<file path="config.mk">
export PLATFORM = asap7
export DESIGN_NAME = instr_sequencer
export DESIGN_NICKNAME = d
export VERILOG_FILES = /design/src/rtl/instr_sequencer.sv
export SDC_FILE = /design/constraint.sdc
export NUM_CORES = 1
export LEC_CHECK = 0
export ABC_AREA = 1
export BUFFER_PORTS_ARGS = -buffer_cell BUFx2_ASAP7_75t_R
export CAP_MARGIN = 15
export CELL_PAD_IN_SITES_DETAIL_PLACEMENT = 0
export CELL_PAD_IN_SITES_GLOBAL_PLACEMENT = 1
export CORE_MARGIN = 1
export CORE_UTILIZATION = 45
export CORNER = TC
export CTS_CLUSTER_SIZE = 24
export DETAILED_ROUTE_END_ITERATION = 10
export PLACE_DENSITY = 0.85
export SYNTH_ARGS = -nofsm -noshare
export SYNTH_HDL_FRONTEND = slang
export SYNTH_SLANG_ARGS = --single-unit
</file>
<file path="constraint.sdc">
# times in ps, capacitances in fF
create_clock -name execlk_i -period 390 [get_ports execlk_i]
set_input_delay 39 -clock execlk_i [delete_from_list [all_inputs] [get_ports execlk_i]]
set_output_delay 39 -clock execlk_i [all_outputs]
set_load 3 [all_outputs]
</file>
<file path="src/rtl/instr_sequencer.sv">
// Single-clock fetch/decode/execute controller for the 32-bit accumulator processor.
// Moore outputs are registered from the next state; memory phases wait on mem_ready_i with a timeout.
module instr_sequencer #(
  parameter int unsigned OPW     = 4,
  parameter int unsigned TIMEOUT = 15,
  parameter int unsigned CNTW    = 16
) (
  input  logic            execlk_i,
  input  logic            rst_ni,
  input  logic            start_i,
  input  logic [OPW-1:0]  opcode_i,
  input  logic            acc_zero_i,
  input  logic            mem_ready_i,
  output logic            fetch_o,
  output logic            rd_o,
  output logic            wr_o,
  output logic            ldir_o,
  output logic            incpc_o,
  output logic            ldpc_o,
  output logic            ldacc_o,
  output logic            busy_o,
  output logic            halted_o,
  output logic            error_o,
  output logic [CNTW-1:0] instr_count_o
);

  localparam int unsigned WAITW = 8;

  localparam logic [OPW-1:0] OP_NOP = OPW'(0);
  localparam logic [OPW-1:0] OP_LDA = OPW'(1);
  localparam logic [OPW-1:0] OP_STA = OPW'(2);
  localparam logic [OPW-1:0] OP_ADD = OPW'(3);
  localparam logic [OPW-1:0] OP_SUB = OPW'(4);
  localparam logic [OPW-1:0] OP_AND = OPW'(5);
  localparam logic [OPW-1:0] OP_OR  = OPW'(6);
  localparam logic [OPW-1:0] OP_XOR = OPW'(7);
  localparam logic [OPW-1:0] OP_JMP = OPW'(8);
  localparam logic [OPW-1:0] OP_JZ  = OPW'(9);
  localparam logic [OPW-1:0] OP_HLT = OPW'(15);

  typedef enum logic [3:0] {
    S_IDLE, S_FETCH, S_LOADIR, S_DECODE, S_OPRD, S_OPWR,
    S_EXEC, S_BRANCH, S_RETIRE, S_HALT, S_ERROR
  } state_e;

  state_e             state_q, state_d;
  logic [WAITW-1:0]   wait_q, wait_d;
  logic               illegal_c;
  logic               mem_state_c;
  logic               timeout_c;

  logic               fetch_q, rd_q, wr_q, ldir_q, incpc_q, ldpc_q, ldacc_q;
  logic               busy_q, halted_q, error_q;
  logic [CNTW-1:0]    count_q;

  // Next state and wait-counter; a timeout overrides the normal transition, ready wins over timeout.
  always_comb begin
    state_d     = state_q;
    wait_d      = wait_q;
    illegal_c   = 1'b0;
    mem_state_c = (state_q == S_FETCH) || (state_q == S_OPRD) || (state_q == S_OPWR);
    timeout_c   = mem_state_c && !mem_ready_i && (wait_q == WAITW'(TIMEOUT - 1));
    case (state_q)
      S_IDLE:   if (start_i) state_d = S_FETCH;
      S_FETCH:  if (mem_ready_i) state_d = S_LOADIR;
      S_LOADIR: state_d = S_DECODE;
      S_DECODE: begin
        case (opcode_i)
          OP_NOP:                                       state_d = S_RETIRE;
          OP_LDA, OP_ADD, OP_SUB, OP_AND, OP_OR, OP_XOR: state_d = S_OPRD;
          OP_STA:                                       state_d = S_OPWR;
          OP_JMP:                                       state_d = S_BRANCH;
          OP_JZ:                                        state_d = acc_zero_i ? S_BRANCH : S_RETIRE;
          OP_HLT:                                       state_d = S_HALT;
          default: begin
            illegal_c = 1'b1;
            state_d   = S_RETIRE;
          end
        endcase
      end
      S_OPRD:   if (mem_ready_i) state_d = S_EXEC;
      S_OPWR:   if (mem_ready_i) state_d = S_RETIRE;
      S_EXEC:   state_d = S_RETIRE;
      S_BRANCH: state_d = S_RETIRE;
      S_RETIRE: state_d = S_FETCH;
      S_HALT:   if (start_i) state_d = S_FETCH;
      S_ERROR:  state_d = S_ERROR;
      default:  state_d = S_IDLE;
    endcase
    if (timeout_c) state_d = S_ERROR;
    if (state_d != state_q) begin
      wait_d = '0;
    end else if (mem_state_c && !mem_ready_i) begin
      wait_d = wait_q + WAITW'(1);
    end
  end

  // State, wait counter and Moore outputs decoded from the next state.
  always_ff @(posedge execlk_i) begin
    if (!rst_ni) begin
      state_q  <= S_IDLE;
      wait_q   <= '0;
      fetch_q  <= 1'b0;
      rd_q     <= 1'b0;
      wr_q     <= 1'b0;
      ldir_q   <= 1'b0;
      incpc_q  <= 1'b0;
      ldpc_q   <= 1'b0;
      ldacc_q  <= 1'b0;
      busy_q   <= 1'b0;
      halted_q <= 1'b0;
      error_q  <= 1'b0;
      count_q  <= '0;
    end else begin
      state_q  <= state_d;
      wait_q   <= wait_d;
      fetch_q  <= (state_d == S_FETCH);
      rd_q     <= (state_d == S_FETCH) || (state_d == S_OPRD);
      wr_q     <= (state_d == S_OPWR);
      ldir_q   <= (state_d == S_LOADIR);
      incpc_q  <= (state_d == S_LOADIR);
      ldpc_q   <= (state_d == S_BRANCH);
      ldacc_q  <= (state_d == S_EXEC);
      busy_q   <= !((state_d == S_IDLE) || (state_d == S_HALT) || (state_d == S_ERROR));
      halted_q <= (state_d == S_HALT);
      error_q  <= error_q || illegal_c || (state_d == S_ERROR);
      if ((state_d == S_RETIRE) || ((state_d == S_HALT) && (state_q != S_HALT))) begin
        count_q <= count_q + CNTW'(1);
      end
    end
  end

  assign fetch_o       = fetch_q;
  assign rd_o          = rd_q;
  assign wr_o          = wr_q;
  assign ldir_o        = ldir_q;
  assign incpc_o       = incpc_q;
  assign ldpc_o        = ldpc_q;
  assign ldacc_o       = ldacc_q;
  assign busy_o        = busy_q;
  assign halted_o      = halted_q;
  assign error_o       = error_q;
  assign instr_count_o = count_q;

endmodule

</file>
<file path="asap7_excerpts/config.mk">
# From asap7/config.mk (excerpt)
# A value set with ?= is a default, which the design's own settings replace.
export DONT_USE_CELLS          = *x1p*_ASAP7* *xp*_ASAP7*
export DONT_USE_CELLS          += SDF* ICG*
export PLACE_DENSITY ?= 0.60
export MIN_ROUTING_LAYER       ?= M2
export MIN_CLK_ROUTING_LAYER   ?= M4
export MAX_ROUTING_LAYER       ?= M7
</file>
<file path="asap7_excerpts/tech.lef">
# From asap7/lef/asap7_tech_1x_201209.lef (excerpt)
LAYER M1
  TYPE ROUTING ;
  DIRECTION VERTICAL ;
  PITCH 0.036 ;
  WIDTH 0.018 ;
END M1
LAYER M2
  TYPE ROUTING ;
  DIRECTION HORIZONTAL ;
  WIDTH 0.018 ;
  PITCH 0.045 0.036 ;
END M2
LAYER M3
  TYPE ROUTING ;
  DIRECTION VERTICAL ;
  PITCH 0.036 ;
  WIDTH 0.018 ;
END M3
LAYER M4
  TYPE ROUTING ;
  DIRECTION HORIZONTAL ;
  PITCH 0.048 ;
  WIDTH 0.024 ;
END M4
LAYER M5
  TYPE ROUTING ;
  DIRECTION VERTICAL ;
  PITCH 0.048 ;
  WIDTH 0.024 ;
END M5
LAYER M6
  TYPE ROUTING ;
  DIRECTION HORIZONTAL ;
  PITCH 0.064 ;
  WIDTH 0.032 ;
END M6
LAYER M7
  TYPE ROUTING ;
  DIRECTION VERTICAL ;
  PITCH 0.064 ;
  WIDTH 0.032 ;
  TYPE ROUTING ;
  DIRECTION VERTICAL ;
END M7
# From asap7/lef/asap7sc7p5t_28_R_1x_220121a.lef (excerpt)
SITE asap7sc7p5t
  CLASS CORE ;
  SIZE 0.054 BY 0.270 ;
END asap7sc7p5t
</file>
<file path="asap7_excerpts/setRC.tcl">
# From asap7/setRC.tcl (excerpt)
# Resistance in kohm and capacitance in fF, per um of wire. Final timing uses extracted values instead.
set_layer_rc -layer M2 -resistance 4.62311E-02 -capacitance 1.84542E-01
set_layer_rc -layer M3 -resistance 3.63251E-02 -capacitance 1.53955E-01
set_layer_rc -layer M4 -resistance 2.03083E-02 -capacitance 1.89434E-01
set_layer_rc -layer M5 -resistance 1.93005E-02 -capacitance 1.71593E-01
set_layer_rc -layer M6 -resistance 1.18619E-02 -capacitance 1.76146E-01
set_layer_rc -layer M7 -resistance 1.25311E-02 -capacitance 1.47030E-01
set_wire_rc -signal -resistance 3.23151E-02 -capacitance 1.73323E-01
set_wire_rc -clock -resistance 5.13971E-02 -capacitance 1.44549E-01
</file>
<file path="asap7_excerpts/cells.lib">
/* Parts of the Liberty data used for synthesis and timing (excerpt, values as in the source). It
   holds, for a selection of cell families, the type with the most instances after synthesis (run
   1). Some cells of the worst setup path after synthesis (run 1) are included. Some of that path's
   arcs have their delay table, with only the index points near the path's slews and loads. All
   files have the units and conditions of the first. Other cells, attributes and tables are omitted.
   */
/* asap7/lib/NLDM/asap7sc7p5t_AO_RVT_TT_nldm_211120.lib.gz */
library (asap7sc7p5t_AO_RVT_TT_nldm_211120) {
  delay_model : table_lookup;
  capacitive_load_unit (1,ff);
  leakage_power_unit : "1pW";
  time_unit : "1ps";
  voltage_unit : "1V";
  nom_temperature : 25;
  nom_voltage : 0.7;
  operating_conditions (PVT_0P7V_25C) {
    process : 1;
    temperature : 25;
    voltage : 0.7;
  }
  lu_table_template (delay_template_7x7_x1) {
    variable_1 : input_net_transition;
    variable_2 : total_output_net_capacitance;
  }
  cell (AOI21x1_ASAP7_75t_R) {
    area : 0.11664;
    pin (Y) {
      direction : output;
      function : "(!A1 * !B) + (!A2 * !B)";
      timing () {
        related_pin : "A1";
        timing_sense : negative_unate;
        timing_type : combinational;
        cell_fall (delay_template_7x7_x1) {
          index_1 ("20, 40, 80");
          index_2 ("2.88, 5.76, 11.52");
          values ( \
            "19.2206, 27.3657, 43.7184", \
            "25.0564, 34.2292, 50.5157", \
            "32.6864, 45.0458, 64.0724" \
          );
        }
      }
    }
    pin (A1) {
      direction : input;
      capacitance : 1.11252;
    }
    pin (A2) {
      direction : input;
      capacitance : 0.963289;
    }
    pin (B) {
      direction : input;
      capacitance : 1.13437;
    }
  }
}
/* asap7/lib/NLDM/asap7sc7p5t_INVBUF_RVT_TT_nldm_220122.lib.gz */
library (asap7sc7p5t_INVBUF_RVT_TT_nldm_211120) {
  lu_table_template (delay_template_7x7_x1) {
    variable_1 : input_net_transition;
    variable_2 : total_output_net_capacitance;
  }
  cell (BUFx12f_ASAP7_75t_R) {
    area : 0.26244;
    pin (Y) {
      direction : output;
      function : "A";
      timing () {
        related_pin : "A";
        timing_sense : positive_unate;
        timing_type : combinational;
        cell_rise (delay_template_7x7_x1) {
          index_1 ("10, 20, 40, 80");
          index_2 ("11.52, 23.04, 46.08");
          values ( \
            "19.547, 24.0485, 32.4115", \
            "22.7676, 27.2723, 35.6106", \
            "27.7024, 32.2982, 40.6709", \
            "34.5034, 39.1339, 47.5545" \
          );
        }
      }
    }
    pin (A) {
      direction : input;
      capacitance : 2.34288;
    }
  }
  cell (INVx1_ASAP7_75t_R) {
    area : 0.04374;
    leakage_power () {
      value : 51.1588;
    }
    pin (Y) {
      direction : output;
      function : "!A";
    }
    pin (A) {
      direction : input;
      capacitance : 0.619928;
    }
  }
  cell (INVx6_ASAP7_75t_R) {
    area : 0.11664;
    pin (Y) {
      direction : output;
      function : "!A";
      timing () {
        related_pin : "A";
        timing_sense : negative_unate;
        timing_type : combinational;
        cell_rise (delay_template_7x7_x1) {
          index_1 ("20, 40");
          index_2 ("5.76, 11.52");
          values ( \
            "12.6904, 17.1762", \
            "17.0422, 23.2415" \
          );
        }
      }
    }
    pin (A) {
      direction : input;
      capacitance : 3.48244;
    }
  }
}
/* asap7/lib/NLDM/asap7sc7p5t_OA_RVT_TT_nldm_211120.lib.gz */
library (asap7sc7p5t_OA_RVT_TT_nldm_211120) {
  lu_table_template (delay_template_7x7_x1) {
    variable_1 : input_net_transition;
    variable_2 : total_output_net_capacitance;
  }
  cell (OAI21x1_ASAP7_75t_R) {
    area : 0.11664;
    pin (Y) {
      direction : output;
      function : "(!A1 * !A2) + (!B)";
      timing () {
        related_pin : "A2";
        timing_sense : negative_unate;
        timing_type : combinational;
        cell_rise (delay_template_7x7_x1) {
          index_1 ("10, 20, 40");
          index_2 ("2.88, 5.76");
          values ( \
            "20.1832, 31.3675", \
            "22.8561, 34.0502", \
            "27.9083, 39.3948" \
          );
        }
      }
    }
    pin (A1) {
      direction : input;
      capacitance : 1.1124;
    }
    pin (A2) {
      direction : input;
      capacitance : 0.952497;
    }
    pin (B) {
      direction : input;
      capacitance : 1.25069;
    }
  }
}
/* asap7/lib/NLDM/asap7sc7p5t_SEQ_RVT_TT_nldm_220123.lib */
library (asap7sc7p5t_SEQ_RVT_TT_nldm_220123) {
  lu_table_template (delay_template_7x7) {
    variable_1 : input_net_transition;
    variable_2 : total_output_net_capacitance;
  }
  cell (DFFHQNx1_ASAP7_75t_R) {
    area : 0.2916;
    leakage_power () {
      value : 229.737;
    }
    pin (QN) {
      direction : output;
      function : "IQN";
      timing () {
        related_pin : "CLK";
        timing_sense : non_unate;
        timing_type : rising_edge;
        cell_fall (delay_template_7x7) {
          index_1 ("5, 10");
          index_2 ("5.76, 11.52");
          values ( \
            "71.3712, 92.0028", \
            "73.1098, 93.7363" \
          );
        }
      }
    }
    pin (CLK) {
      direction : input;
      capacitance : 0.474736;
    }
    pin (D) {
      direction : input;
      capacitance : 0.558822;
    }
    ff (IQN,IQNN) {
      clocked_on : "CLK";
      next_state : "!D";
    }
  }
}
/* asap7/lib/NLDM/asap7sc7p5t_SIMPLE_RVT_TT_nldm_211120.lib.gz */
library (asap7sc7p5t_SIMPLE_RVT_TT_nldm_211120) {
  lu_table_template (delay_template_7x7_x1) {
    variable_1 : input_net_transition;
    variable_2 : total_output_net_capacitance;
  }
  cell (NAND2x1_ASAP7_75t_R) {
    area : 0.08748;
    leakage_power () {
      value : 91.2355;
    }
    pin (Y) {
      direction : output;
      function : "(!A) + (!B)";
    }
    pin (A) {
      direction : input;
      capacitance : 0.990183;
    }
    pin (B) {
      direction : input;
      capacitance : 0.990331;
    }
  }
  cell (NAND2x2_ASAP7_75t_R) {
    area : 0.1458;
    pin (Y) {
      direction : output;
      function : "(!A) + (!B)";
      timing () {
        related_pin : "A";
        timing_sense : negative_unate;
        timing_type : combinational;
        cell_rise (delay_template_7x7_x1) {
          index_1 ("40, 80, 160");
          index_2 ("2.88, 5.76");
          values ( \
            "25.2834, 32.0861", \
            "34.6813, 43.8463", \
            "47.9293, 60.3941" \
          );
        }
      }
    }
    pin (A) {
      direction : input;
      capacitance : 1.92205;
    }
    pin (B) {
      direction : input;
      capacitance : 2.03952;
    }
  }
  cell (NOR2x1_ASAP7_75t_R) {
    area : 0.08748;
    leakage_power () {
      value : 82.0628;
    }
    pin (Y) {
      direction : output;
      function : "(!A * !B)";
    }
    pin (A) {
      direction : input;
      capacitance : 1.00136;
    }
    pin (B) {
      direction : input;
      capacitance : 1.01718;
    }
  }
}
</file>
Use of the excerpt's cells after synthesis (run 1)
{"lib_cell": "NAND2x1", "n": 57, "total_area_um2": 4.986}
{"lib_cell": "INVx1", "n": 46, "total_area_um2": 2.012}
{"lib_cell": "DFFHQNx1", "n": 37, "total_area_um2": 10.789}
{"lib_cell": "NOR2x1", "n": 28, "total_area_um2": 2.449}
{"lib_cell": "AOI21x1", "n": 24, "total_area_um2": 2.799}
{"lib_cell": "NAND2x2", "n": 19, "total_area_um2": 2.770}
{"lib_cell": "OAI21x1", "n": 10, "total_area_um2": 1.166}
{"lib_cell": "BUFx12f", "n": 1, "total_area_um2": 0.262}
{"lib_cell": "INVx6", "n": 1, "total_area_um2": 0.117}
{"lib_cell": "other types (21)", "n": 92, "total_area_um2": 11.547}
{"lib_cell": "total", "n": 315, "total_area_um2": 38.899}

Worst setup path after synthesis (run 1), arc by arc
Ideal clock, no wire load.
{"block": "synth_path_start", "path_type": "register to register", "launch_clock_arrival_ps": 0.0}
{"lib_cell": "DFFHQNx1", "arc": "CLK to QN", "edges": "rise to fall", "in_slew_ps": 0.0, "fanout": 4, "load_fF": 6.66, "arc_delay_ps": 72.9, "t_out_ps": 72.9}
{"lib_cell": "NAND2x2", "arc": "A to Y", "edges": "fall to rise", "in_slew_ps": 58.7, "fanout": 4, "load_fF": 4.06, "arc_delay_ps": 32.9, "t_out_ps": 105.8}
{"lib_cell": "INVx2", "arc": "A to Y", "edges": "rise to fall", "in_slew_ps": 35.8, "fanout": 1, "load_fF": 0.99, "arc_delay_ps": 10.6, "t_out_ps": 116.4}
{"lib_cell": "NAND2x1", "arc": "B to Y", "edges": "fall to rise", "in_slew_ps": 11.3, "fanout": 3, "load_fF": 2.93, "arc_delay_ps": 19.7, "t_out_ps": 136.1}
{"lib_cell": "AOI21x1", "arc": "A1 to Y", "edges": "rise to fall", "in_slew_ps": 34.6, "fanout": 3, "load_fF": 2.92, "arc_delay_ps": 23.6, "t_out_ps": 159.7}
{"lib_cell": "OAI21x1", "arc": "A2 to Y", "edges": "fall to rise", "in_slew_ps": 28.4, "fanout": 4, "load_fF": 5.11, "arc_delay_ps": 33.7, "t_out_ps": 193.4}
{"lib_cell": "NAND2x2", "arc": "A to Y", "edges": "rise to fall", "in_slew_ps": 52.4, "fanout": 5, "load_fF": 5.06, "arc_delay_ps": 21.8, "t_out_ps": 215.2}
{"lib_cell": "NOR2x2", "arc": "B to Y", "edges": "fall to rise", "in_slew_ps": 24.9, "fanout": 1, "load_fF": 2.04, "arc_delay_ps": 14.9, "t_out_ps": 230.1}
{"lib_cell": "NAND2x2", "arc": "B to Y", "edges": "rise to fall", "in_slew_ps": 17.8, "fanout": 8, "load_fF": 10.43, "arc_delay_ps": 23.8, "t_out_ps": 253.9}
{"lib_cell": "INVx6", "arc": "A to Y", "edges": "fall to rise", "in_slew_ps": 38.3, "fanout": 7, "load_fF": 8.28, "arc_delay_ps": 19.3, "t_out_ps": 273.2}
{"lib_cell": "BUFx12f", "arc": "A to Y", "edges": "rise to rise", "in_slew_ps": 22.1, "fanout": 10, "load_fF": 20.38, "arc_delay_ps": 26.8, "t_out_ps": 300.0}
{"lib_cell": "NAND2x2", "arc": "B to Y", "edges": "rise to fall", "in_slew_ps": 21.3, "fanout": 1, "load_fF": 0.96, "arc_delay_ps": 9.5, "t_out_ps": 309.6}
{"lib_cell": "AOI21x1", "arc": "A2 to Y", "edges": "fall to rise", "in_slew_ps": 12.5, "fanout": 1, "load_fF": 0.56, "arc_delay_ps": 11.6, "t_out_ps": 321.2}
{"block": "synth_capture", "t_arrival_ps": 321.2, "t_required_ps": 368.6, "slack_ps": 47.4}

==> flow_metrics.tcl, run 1 <==
set metrics [dict create \
    yosys_warnings 1 \
    setup_viol 0 \
    path_clk_slew_ps 34 \
    drt_wl_total_um 587 \
    hold_path_depth 3 \
    yosys.area_share.adder_pct 0 \
    dr.pass1.iters 3 \
    rows 34 \
    worstReg2RegStart "state_q[0]" \
    power_frac_comb_pct 29.0 \
    cts_tree "done" \
    die_x_um 11.3 \
    cts-resized-gates 0 \
    overflow 0 \
    drc 0 \
    synth-xor-area-share_pct 9.90 \
    cts_setup_buffers 0 \
    pwr-share-clk_pct 22.4 \
    dp.cells 413 \
    worstPathMaxFanout 16 \
    via_per_inst 5.79 \
    gp_congestion 0.605 \
    synth_cells 315 \
    die_y_um 11.3 \
    cp_data_required_time_ps 428 \
    grt_usage_pct 6.05 \
    finalMaxSlewViolations 0 \
    async_reset_ff_share_pct 0 \
    grt_pass1_wl_um 992 \
    worstSetupPathType "flip-flop to flip-flop" \
    holdCritStartpoint "rst_ni" \
    drive_gt1_share_pct 32.1 \
    worst_pin_slew_ps 78.7 \
    start_util_pct 45.9 \
    ir_drop_mv 1.69 \
    synth.area.top_cells "DFFHQNx1 (28%), NAND2x1 (13%), XOR2x2 (9.5%), AOI21x1 (7.2%), NAND2x2 (7.1%)" \
    die_area_um2 128 \
    dp_hpwl_um 485 \
    clock_latency_ps 52 \
    htreeDepth 2 \
    num_vias 2430 \
    holdPathEnd "busy_o" \
    ant_nets 0 \
    setup-tns-final_ps 0 \
    hold_violations 0 \
    intPower_mw 0.161 \
    max_clock_freq_ghz 2.76 \
    worstRegToRegCells 11 \
    io_pins 35 \
    cts.path.max_buffers 2 \
    period_minus_slack_ps 363 \
    status "finished clean" \
    cts.sinks 37 \
    wire_per_inst_um 1.40 \
    power_density_nw_per_um2 5770 \
    grt_max_degree 17 \
    avgSynthCellArea_um2 0.123 \
    clock-root-buffer "BUFx2" \
    final_common_cell "NAND2x1" \
    worst_r2r_endpoint "instr_count_o[9]" \
    numCtsBuffers 5 \
    nets 361 \
    synth_top_area_cell "DFFHQNx1" \
    holdBufCountCts 0 \
    hold_path.class "primary input to flip-flop" \
    n_antenna_cell 0 \
    clock_skew_ps 4.71 \
    synth_comb_area_leader "simple AND/OR/NAND/NOR gates" \
    synth.distinct_cells 30 \
    max-slew-margin-rel_pct 75.4 \
    cp_data_arrival_time_ps 401 \
    largest_reg_flops 16 \
    grt_pass1_vias 2331 \
    final-instance-count-excl-fill 420 \
    p_switching_mw 0.0903 \
    area_growth_pct 11.8 \
    crit_path_end_kind "flip-flop" \
    synth_nets 324 \
    core-area_um2 84.8 \
    fin_crit_sh_pct 93.0 \
    p_sw_share_pct 36.0 \
    rsz0062_at_grt "no" \
    synth_area_um2 38.9 \
    synth_compound_area_share_pct 12.7 \
    r2r_setup_slack_ps 27 \
    p_leak_nw 39.3 \
    cap_viol_max_count 0 \
    final_cell_mix "NAND2x1 (57), INVx1 (46), BUFx2 (40), DFFHQNx1 (37), NOR2x1 (28)" \
    io_buffers 34 \
    yosysTopAreaCellShare_pct 27.7 \
    synthFlopType "DFFHQNx1" \
    yosysSeqAreaShare_pct 27.7 \
    ys_ff_latch 37 \
    fin_worst_hold_slack_ps 14.3 \
    p_seq_share_pct 48.6 \
    yosys.area_share.simple_pct 40.9 \
    drt_iter0_drc 60 \
    crit_path_start_kind "flip-flop" \
]
-- final cells by class --
cell class / instances / area [um2]
fill: 457 / 41.3
inverter: 54 / 2.62
sequential: 37 / 10.8
clock buffer: 7 / 0.554
timing repair buffer: 37 / 2.80
multi-input combinational: 217 / 24.7
tap: 68 / 1.98
-- routing by layer --
layer  vias to the layer above  GRT usage, %  routed length [um]
M7                           -             0                   0
M6                           0             0                   0
M5                           0          2.14                  24
M4                          26          1.97                  37
M3                          71          12.1                 286
M2                        1292          13.3                 238
M1                        1041             -                   -
-- worst max-delay path: stages (launching register included) --
cell,delay (ps)
DFFHQNx1,85
NAND2x2,35
INVx2,11
NAND2x1,21
AOI21x1,25
OAI21x1,36
NAND2x2,23
NOR2x2,15
NAND2x2,25
INVx6,35
NAND2x1,16
AOI21x1,14
-- logic make-up after synthesis --
group | after synthesis
XOR/XNOR | 24
AO/OA/AOI/OAI | 43
AND/OR/NAND/NOR | 150
flip-flops | 37
buffers and inverters | 61
-- metrics by stage --
stage               instance area [um2]  setup WS [ps]  util, %  power, mW
floorplan                          38.9           47.4        -      0.191
global placement                   42.9           37.0     50.6      0.200
detailed placement                 42.9           32.0     50.6      0.201
CTS                                43.5           27.2     51.3      0.253
global route                       43.5           10.3     51.3      0.259
finish                             43.5           27.4     51.3      0.251
-- worst max path at each step --
stage,startpoint,to,slack (ps),cells after the start
6_report,state_q[0],instr_count_o[9],27,11
5_1_grt,state_q[0],instr_count_o[9],10,11
4_1_cts,state_q[0],instr_count_o[9],27,11
3_5_place_dp,state_q[0],instr_count_o[9],32,11
3_3_place_gp,state_q[0],instr_count_o[9],37,11
2_1_floorplan,state_q[0],instr_count_o[0],47,12
-- synthesized netlist by cell type, drive strengths merged (7+ instances only) --
library cell,count
BUF,7
XOR2,23
NOR3,11
NAND2,76
OAI21,10
INV,54
AOI21,24
DFFHQN,37
AND3,8
NOR2,32
-- power groups by stage --
stage	Sequential, mW	Combinational (mW)	Clock, mW
global route	0.122	0.0767	0.0601
floorplan	0.127	0.0639	0
CTS	0.122	0.0737	0.0571
finish	0.122	0.0729	0.0562
detailed placement	0.127	0.0734	0
global placement	0.127	0.0734	0
No activity file was read; power rests on OpenSTA's default activity.
==> run 2: changes to the inputs <==
MAX_ROUTING_LAYER = M5   (was default)
clock period = 440 ps   (was 390 ps; I/O delays follow)
==> flow_metrics.tcl, run 2 (synthesized netlist as in run 1, its figures left out) <==
set metrics [dict create \
    drt_wl_total_um 594 \
    grt_pass1_wl_um 994 \
    rows 34 \
    worstSetupPathType "flip-flop to flip-flop" \
    nets 360 \
    fin_crit_sh_pct 87.1 \
    cts.sinks 37 \
    final_cell_mix "NAND2x1 (57), INVx1 (46), BUFx2 (39), DFFHQNx1 (37), NOR2x1 (28)" \
    cp_slowest_stage_delay_ps 85 \
    wl_m4_um 29 \
    ant_nets 0 \
    overflow 0 \
    largest_reg_flops 16 \
    period_minus_slack_ps 383 \
    cts-resized-gates 0 \
    num_vias 2390 \
    p_leak_nw 39.3 \
    cap_viol_max_count 0 \
    power_density_nw_per_um2 5390 \
    cp_data_arrival_time_ps 422 \
    worstPathMaxFanout 16 \
    io_pins 35 \
    setup_viol 0 \
    final_common_cell "NAND2x1" \
    die_x_um 11.3 \
    drive_gt1_share_pct 32.1 \
    r2r_setup_slack_ps 57 \
    hold_violations 0 \
    fin_util_pct 51.4 \
    dp_slack_ps 64.4 \
    worstReg2RegStart "state_q[0]" \
    gp_congestion 0.639 \
    area_growth_pct 12.0 \
    io_buffers 34 \
    max-slew-margin-rel_pct 70.3 \
    die_y_um 11.3 \
    numCtsBuffers 5 \
    finalWorstSetupSlack_ps 56.7 \
    holdBufCountCts 0 \
    setup.worst_path.end "instr_count_o[12]" \
    clock_latency_ps 53 \
    path_clk_slew_ps 36 \
    worst_pin_slew_ps 95.1 \
    cts_tree "done" \
    dr.pass1.iters 3 \
    wl_m2_um 250 \
    ir_drop_mv 1.47 \
    finalMaxSlewViolations 0 \
    die_area_um2 128 \
    hold_path.class "primary input to flip-flop" \
    htreeDepth 2 \
    setup-tns-final_ps 0 \
    status "finished clean" \
    wl_m3_um 290 \
    cts.path.max_buffers 2 \
    grt_usage_pct 7.86 \
    worst_r2r_endpoint "instr_count_o[12]" \
    clock_skew_ps 5.07 \
    critPathTopFamily "simple AND/OR/NAND/NOR gates" \
    dp_hpwl_um 483 \
    core-area_um2 84.8 \
    startpoint "state_q[0]" \
    path_cells "NAND2x2, INVx2, NAND2x1, AOI21x1, OAI21x1, NAND2x2, NOR2x2, NAND2x2, INVx6, NAND2x1, AOI21x1" \
    worst-path-buf-inv 2 \
    cp_num_cells 11 \
    cts_setup_buffers 0 \
    grt_max_degree 17 \
    max_clock_freq_ghz 2.61 \
    drc 0 \
    drt_iter0_drc 24 \
    wire_per_inst_um 1.41 \
    crit_path_end_kind "flip-flop" \
    cpMaxStageDelayCell "DFFHQNx1" \
    crit_top_cell "NAND2x2" \
    grt_pass1_vias 2346 \
    n_antenna_cell 0 \
    cp_data_required_time_ps 479 \
    crit_path_start_kind "flip-flop" \
    holdCritStartpoint "rst_ni" \
    via_per_inst 5.69 \
    clock-root-buffer "BUFx2" \
    fill_cells 444 \
    worstRegToRegCells 11 \
    start_util_pct 45.9 \
    rsz0062_at_grt "no" \
]
-- run 2: cell count changes in the layout (fill, tap and decap cells not counted) --
cell	change
BUFx10	+1
BUFx2	-1
BUFx4f	+1
BUFx6f	-1
-- run 2: power by group --
group / internal (mW) / switching [mW] / total (mW)
clock: 0.0293 / 0.0333 / 0.0625
combinational: 0.0194 / 0.0449 / 0.0643
sequential: 0.104 / 0.00354 / 0.108
total: 0.153 / 0.0817 / 0.235
-- run 2: worst register-to-register path, stage by stage, from the launching register on --
cell,delay [ps]
DFFHQNx1,85
NAND2x2,36
INVx2,12
NAND2x1,22
AOI21x1,25
OAI21x1,37
NAND2x2,25
NOR2x2,16
NAND2x2,30
INVx6,45
NAND2x1,21
AOI21x1,15
-- run 2: worst min-delay path by stage --
stage	end	slack [ps]	cells past startpoint
finish	busy_o	16	3
global route	busy_o	14	3
CTS	busy_o	16	3
detailed placement	error_o	73	2
global placement	error_o	72	2
floorplan	error_o	70	2
-- run 2: area by class of cell --
type / count / area [um2] / share of cell area, %
sequential: 37 / 10.8 / 24.8
tap: 68 / 1.98 / 4.55
inverter: 54 / 2.62 / 6.02
timing repair buffer: 36 / 2.65 / 6.09
clock buffer: 8 / 0.802 / 1.84
multi-input combinational: 217 / 24.7 / 56.7
-- run 2: stage by stage --
step / instances / hold WS (ps) / power [mW] / area [um2]
4_1_cts: 420 / 15.8 / 0.236 / 43.6
2_1_floorplan: 315 / 70.3 / 0.169 / 38.9
3_5_place_dp: 412 / 73.0 / 0.177 / 42.8
5_1_grt: 420 / 13.9 / 0.242 / 43.6
6_report: 420 / 16.2 / 0.235 / 43.6
3_3_place_gp: 412 / 72.4 / 0.177 / 42.8
-- run 2: routing by layer --
metal,GRT usage (%),vias up,part of all wire [%]
M1,-,1040,-
M2,13.0,1254,42
M3,12.3,71,49
M4,1.78,25,4.9
M5,2.35,0,4.0
M6,-,0,0
M7,-,-,0
==> run 3: changes to the inputs <==
CORE_UTILIZATION = 30   (was 45)
CTS_BUF_LIST = BUFx4_ASAP7_75t_R   (was default)
PLACE_DENSITY = 0.63   (was 0.85)
==> flow_metrics.tcl, run 3 (synthesized netlist as in run 1, its figures left out) <==
set metrics [dict create \
    status "finished clean" \
    via_per_inst 5.45 \
    die_area_um2 179 \
    path_cells "INVx3, NOR2x1, AND3x2, OAI21x1, NAND2x2, NOR2x2, NAND2x2, INVx6, NAND2x1, AOI21x1" \
    final_common_cell "NAND2x1" \
    power_density_nw_per_um2 5240 \
    fill_cells 634 \
    p_leak_nw 39.2 \
    die_y_um 13.4 \
    gp_congestion 0.572 \
    grt_max_degree 19 \
    htreeDepth 2 \
    fin_worst_hold_slack_ps 18.8 \
    ir_drop_mv 1.12 \
    max-slew-margin-rel_pct 70.3 \
    final-instance-count-excl-fill 434 \
    io_pins 35 \
    cp_data_required_time_ps 490 \
    holdPathEnd "busy_o" \
    worstReg2RegStart "state_q[1]" \
    setup_viol 0 \
    dp_hpwl_um 516 \
    drt_iter0_drc 26 \
    wire_per_inst_um 1.45 \
    drt_wl_total_um 630 \
    n_antenna_cell 0 \
    largest_reg_flops 16 \
    drive_gt1_share_pct 32.1 \
    cts_tree "done" \
    finalWorstSetupSlack_ps 57.2 \
    cts.sinks 37 \
    nets 360 \
    rsz0062_at_grt "no" \
    cp_slowest_stage_delay_ps 86 \
    num_vias 2365 \
    numCtsBuffers 5 \
    crit_top_cell "NAND2x2" \
    io_buffers 34 \
    cp_data_arrival_time_ps 433 \
    overflow 0 \
    fin_util_pct 34.9 \
    final_cell_mix "NAND2x1 (57), INVx1 (46), DFFHQNx1 (37), BUFx2 (34), NOR2x1 (28)" \
    holdCritStartpoint "rst_ni" \
    multiInputGateArea_um2 24.7 \
    dp_slack_ps 59.7 \
    start_util_pct 31.0 \
    ant_nets 0 \
    worst_pin_slew_ps 95.0 \
    dp.cells 426 \
    cts_setup_buffers 0 \
    hold_path_depth 3 \
    crit_path_start_kind "flip-flop" \
    core-area_um2 126 \
    die_x_um 13.4 \
    grt_pass1_wl_um 1080 \
    clock-root-buffer "BUFx4" \
    max_clock_freq_ghz 2.61 \
    drc 0 \
    clock_skew_ps 3.29 \
    regArea_um2 10.8 \
    rows 41 \
    worstPathMaxFanout 16 \
    finalMaxSlewViolations 0 \
    grt_usage_pct 6.02 \
    dr.pass1.iters 3 \
    clock_latency_ps 56 \
    period_minus_slack_ps 383 \
    cts.path.max_buffers 2 \
    hold_violations 0 \
    path_clk_slew_ps 23 \
    hold_path.class "primary input to flip-flop" \
    cpMaxStageDelayCell "DFFHQNx1" \
    cts-resized-gates 0 \
    worstSetupPathType "flip-flop to flip-flop" \
    area_growth_pct 12.8 \
    setup-tns-final_ps 0 \
    worstRegToRegCells 10 \
    grt_pass1_vias 2404 \
    fin_crit_sh_pct 87.0 \
    holdBufCountCts 0 \
    worst_r2r_endpoint "instr_count_o[10]" \
    r2r_setup_slack_ps 57 \
    crit_path_end_kind "flip-flop" \
    cap_viol_max_count 0 \
]
==> run 3: changes by cell type in the layout (fill, tap and decap cells not counted) <==
cell    previous run  this run
BUFx4f             2         0
BUFx10             1         0
BUFx2             39        34
BUFx4              0         5
INVx2              3         6
==> run 3: worst max-delay path: cells and delay by family, from the launching register on <==
family,cells,cell delay [ps]
AOI/OAI and AO/OA,2,38
buffers and inverters,2,65
DFF,1,86
and+or+nand+nor,6,177
==> run 3: routing by layer <==
metal | part of all wire [%] | wire, um | vias to the layer above | track usage (%)
M1 | - | - | 1040 | -
M2 | 44 | 277 | 1232 | 10.4
M3 | 46 | 289 | 71 | 8.78
M4 | 6.0 | 38 | 22 | 1.58
M5 | 4.1 | 26 | 0 | 1.86
M6 | 0 | 0 | 0 | -
M7 | 0 | 0 | - | -
==> run 3: cell type report <==
class	count	share of cell area, %
Clock inverter	3	0.399
Multi-Input combinational cell	217	56.4
Tap cell	82	5.45
Sequential cell	37	24.6
Clock buffer	5	1.16
Timing Repair Buffer	36	6.05
Inverter	54	5.98
==> run 3: power breakdown <==
group | internal (mW) | total (mW) | switching (mW)
sequential | 0.105 | 0.108 | 0.00355
combinational | 0.0194 | 0.0645 | 0.0451
clock | 0.0223 | 0.0568 | 0.0345
==> run 3: worst max path at each step <==
stage	startpoint	endpoint	slack, ps	cells past startpoint
after global placement	state_q[1]	instr_count_o[9]	63	10
after global routing	state_q[1]	instr_count_o[10]	36	10
final	state_q[1]	instr_count_o[10]	57	10
after detailed placement	state_q[1]	instr_count_o[9]	60	10
after floorplan	state_q[0]	instr_count_o[0]	97	12
after CTS	state_q[1]	instr_count_o[9]	57	10
==> run 3: per-stage QoR <==
stage          area, um2  total power [mW]
6_report            43.9             0.230
2_1_floorplan       38.9             0.169
3_3_place_gp        43.2             0.178
5_1_grt             43.9             0.238
4_1_cts             43.9             0.232
3_5_place_dp        43.2             0.178
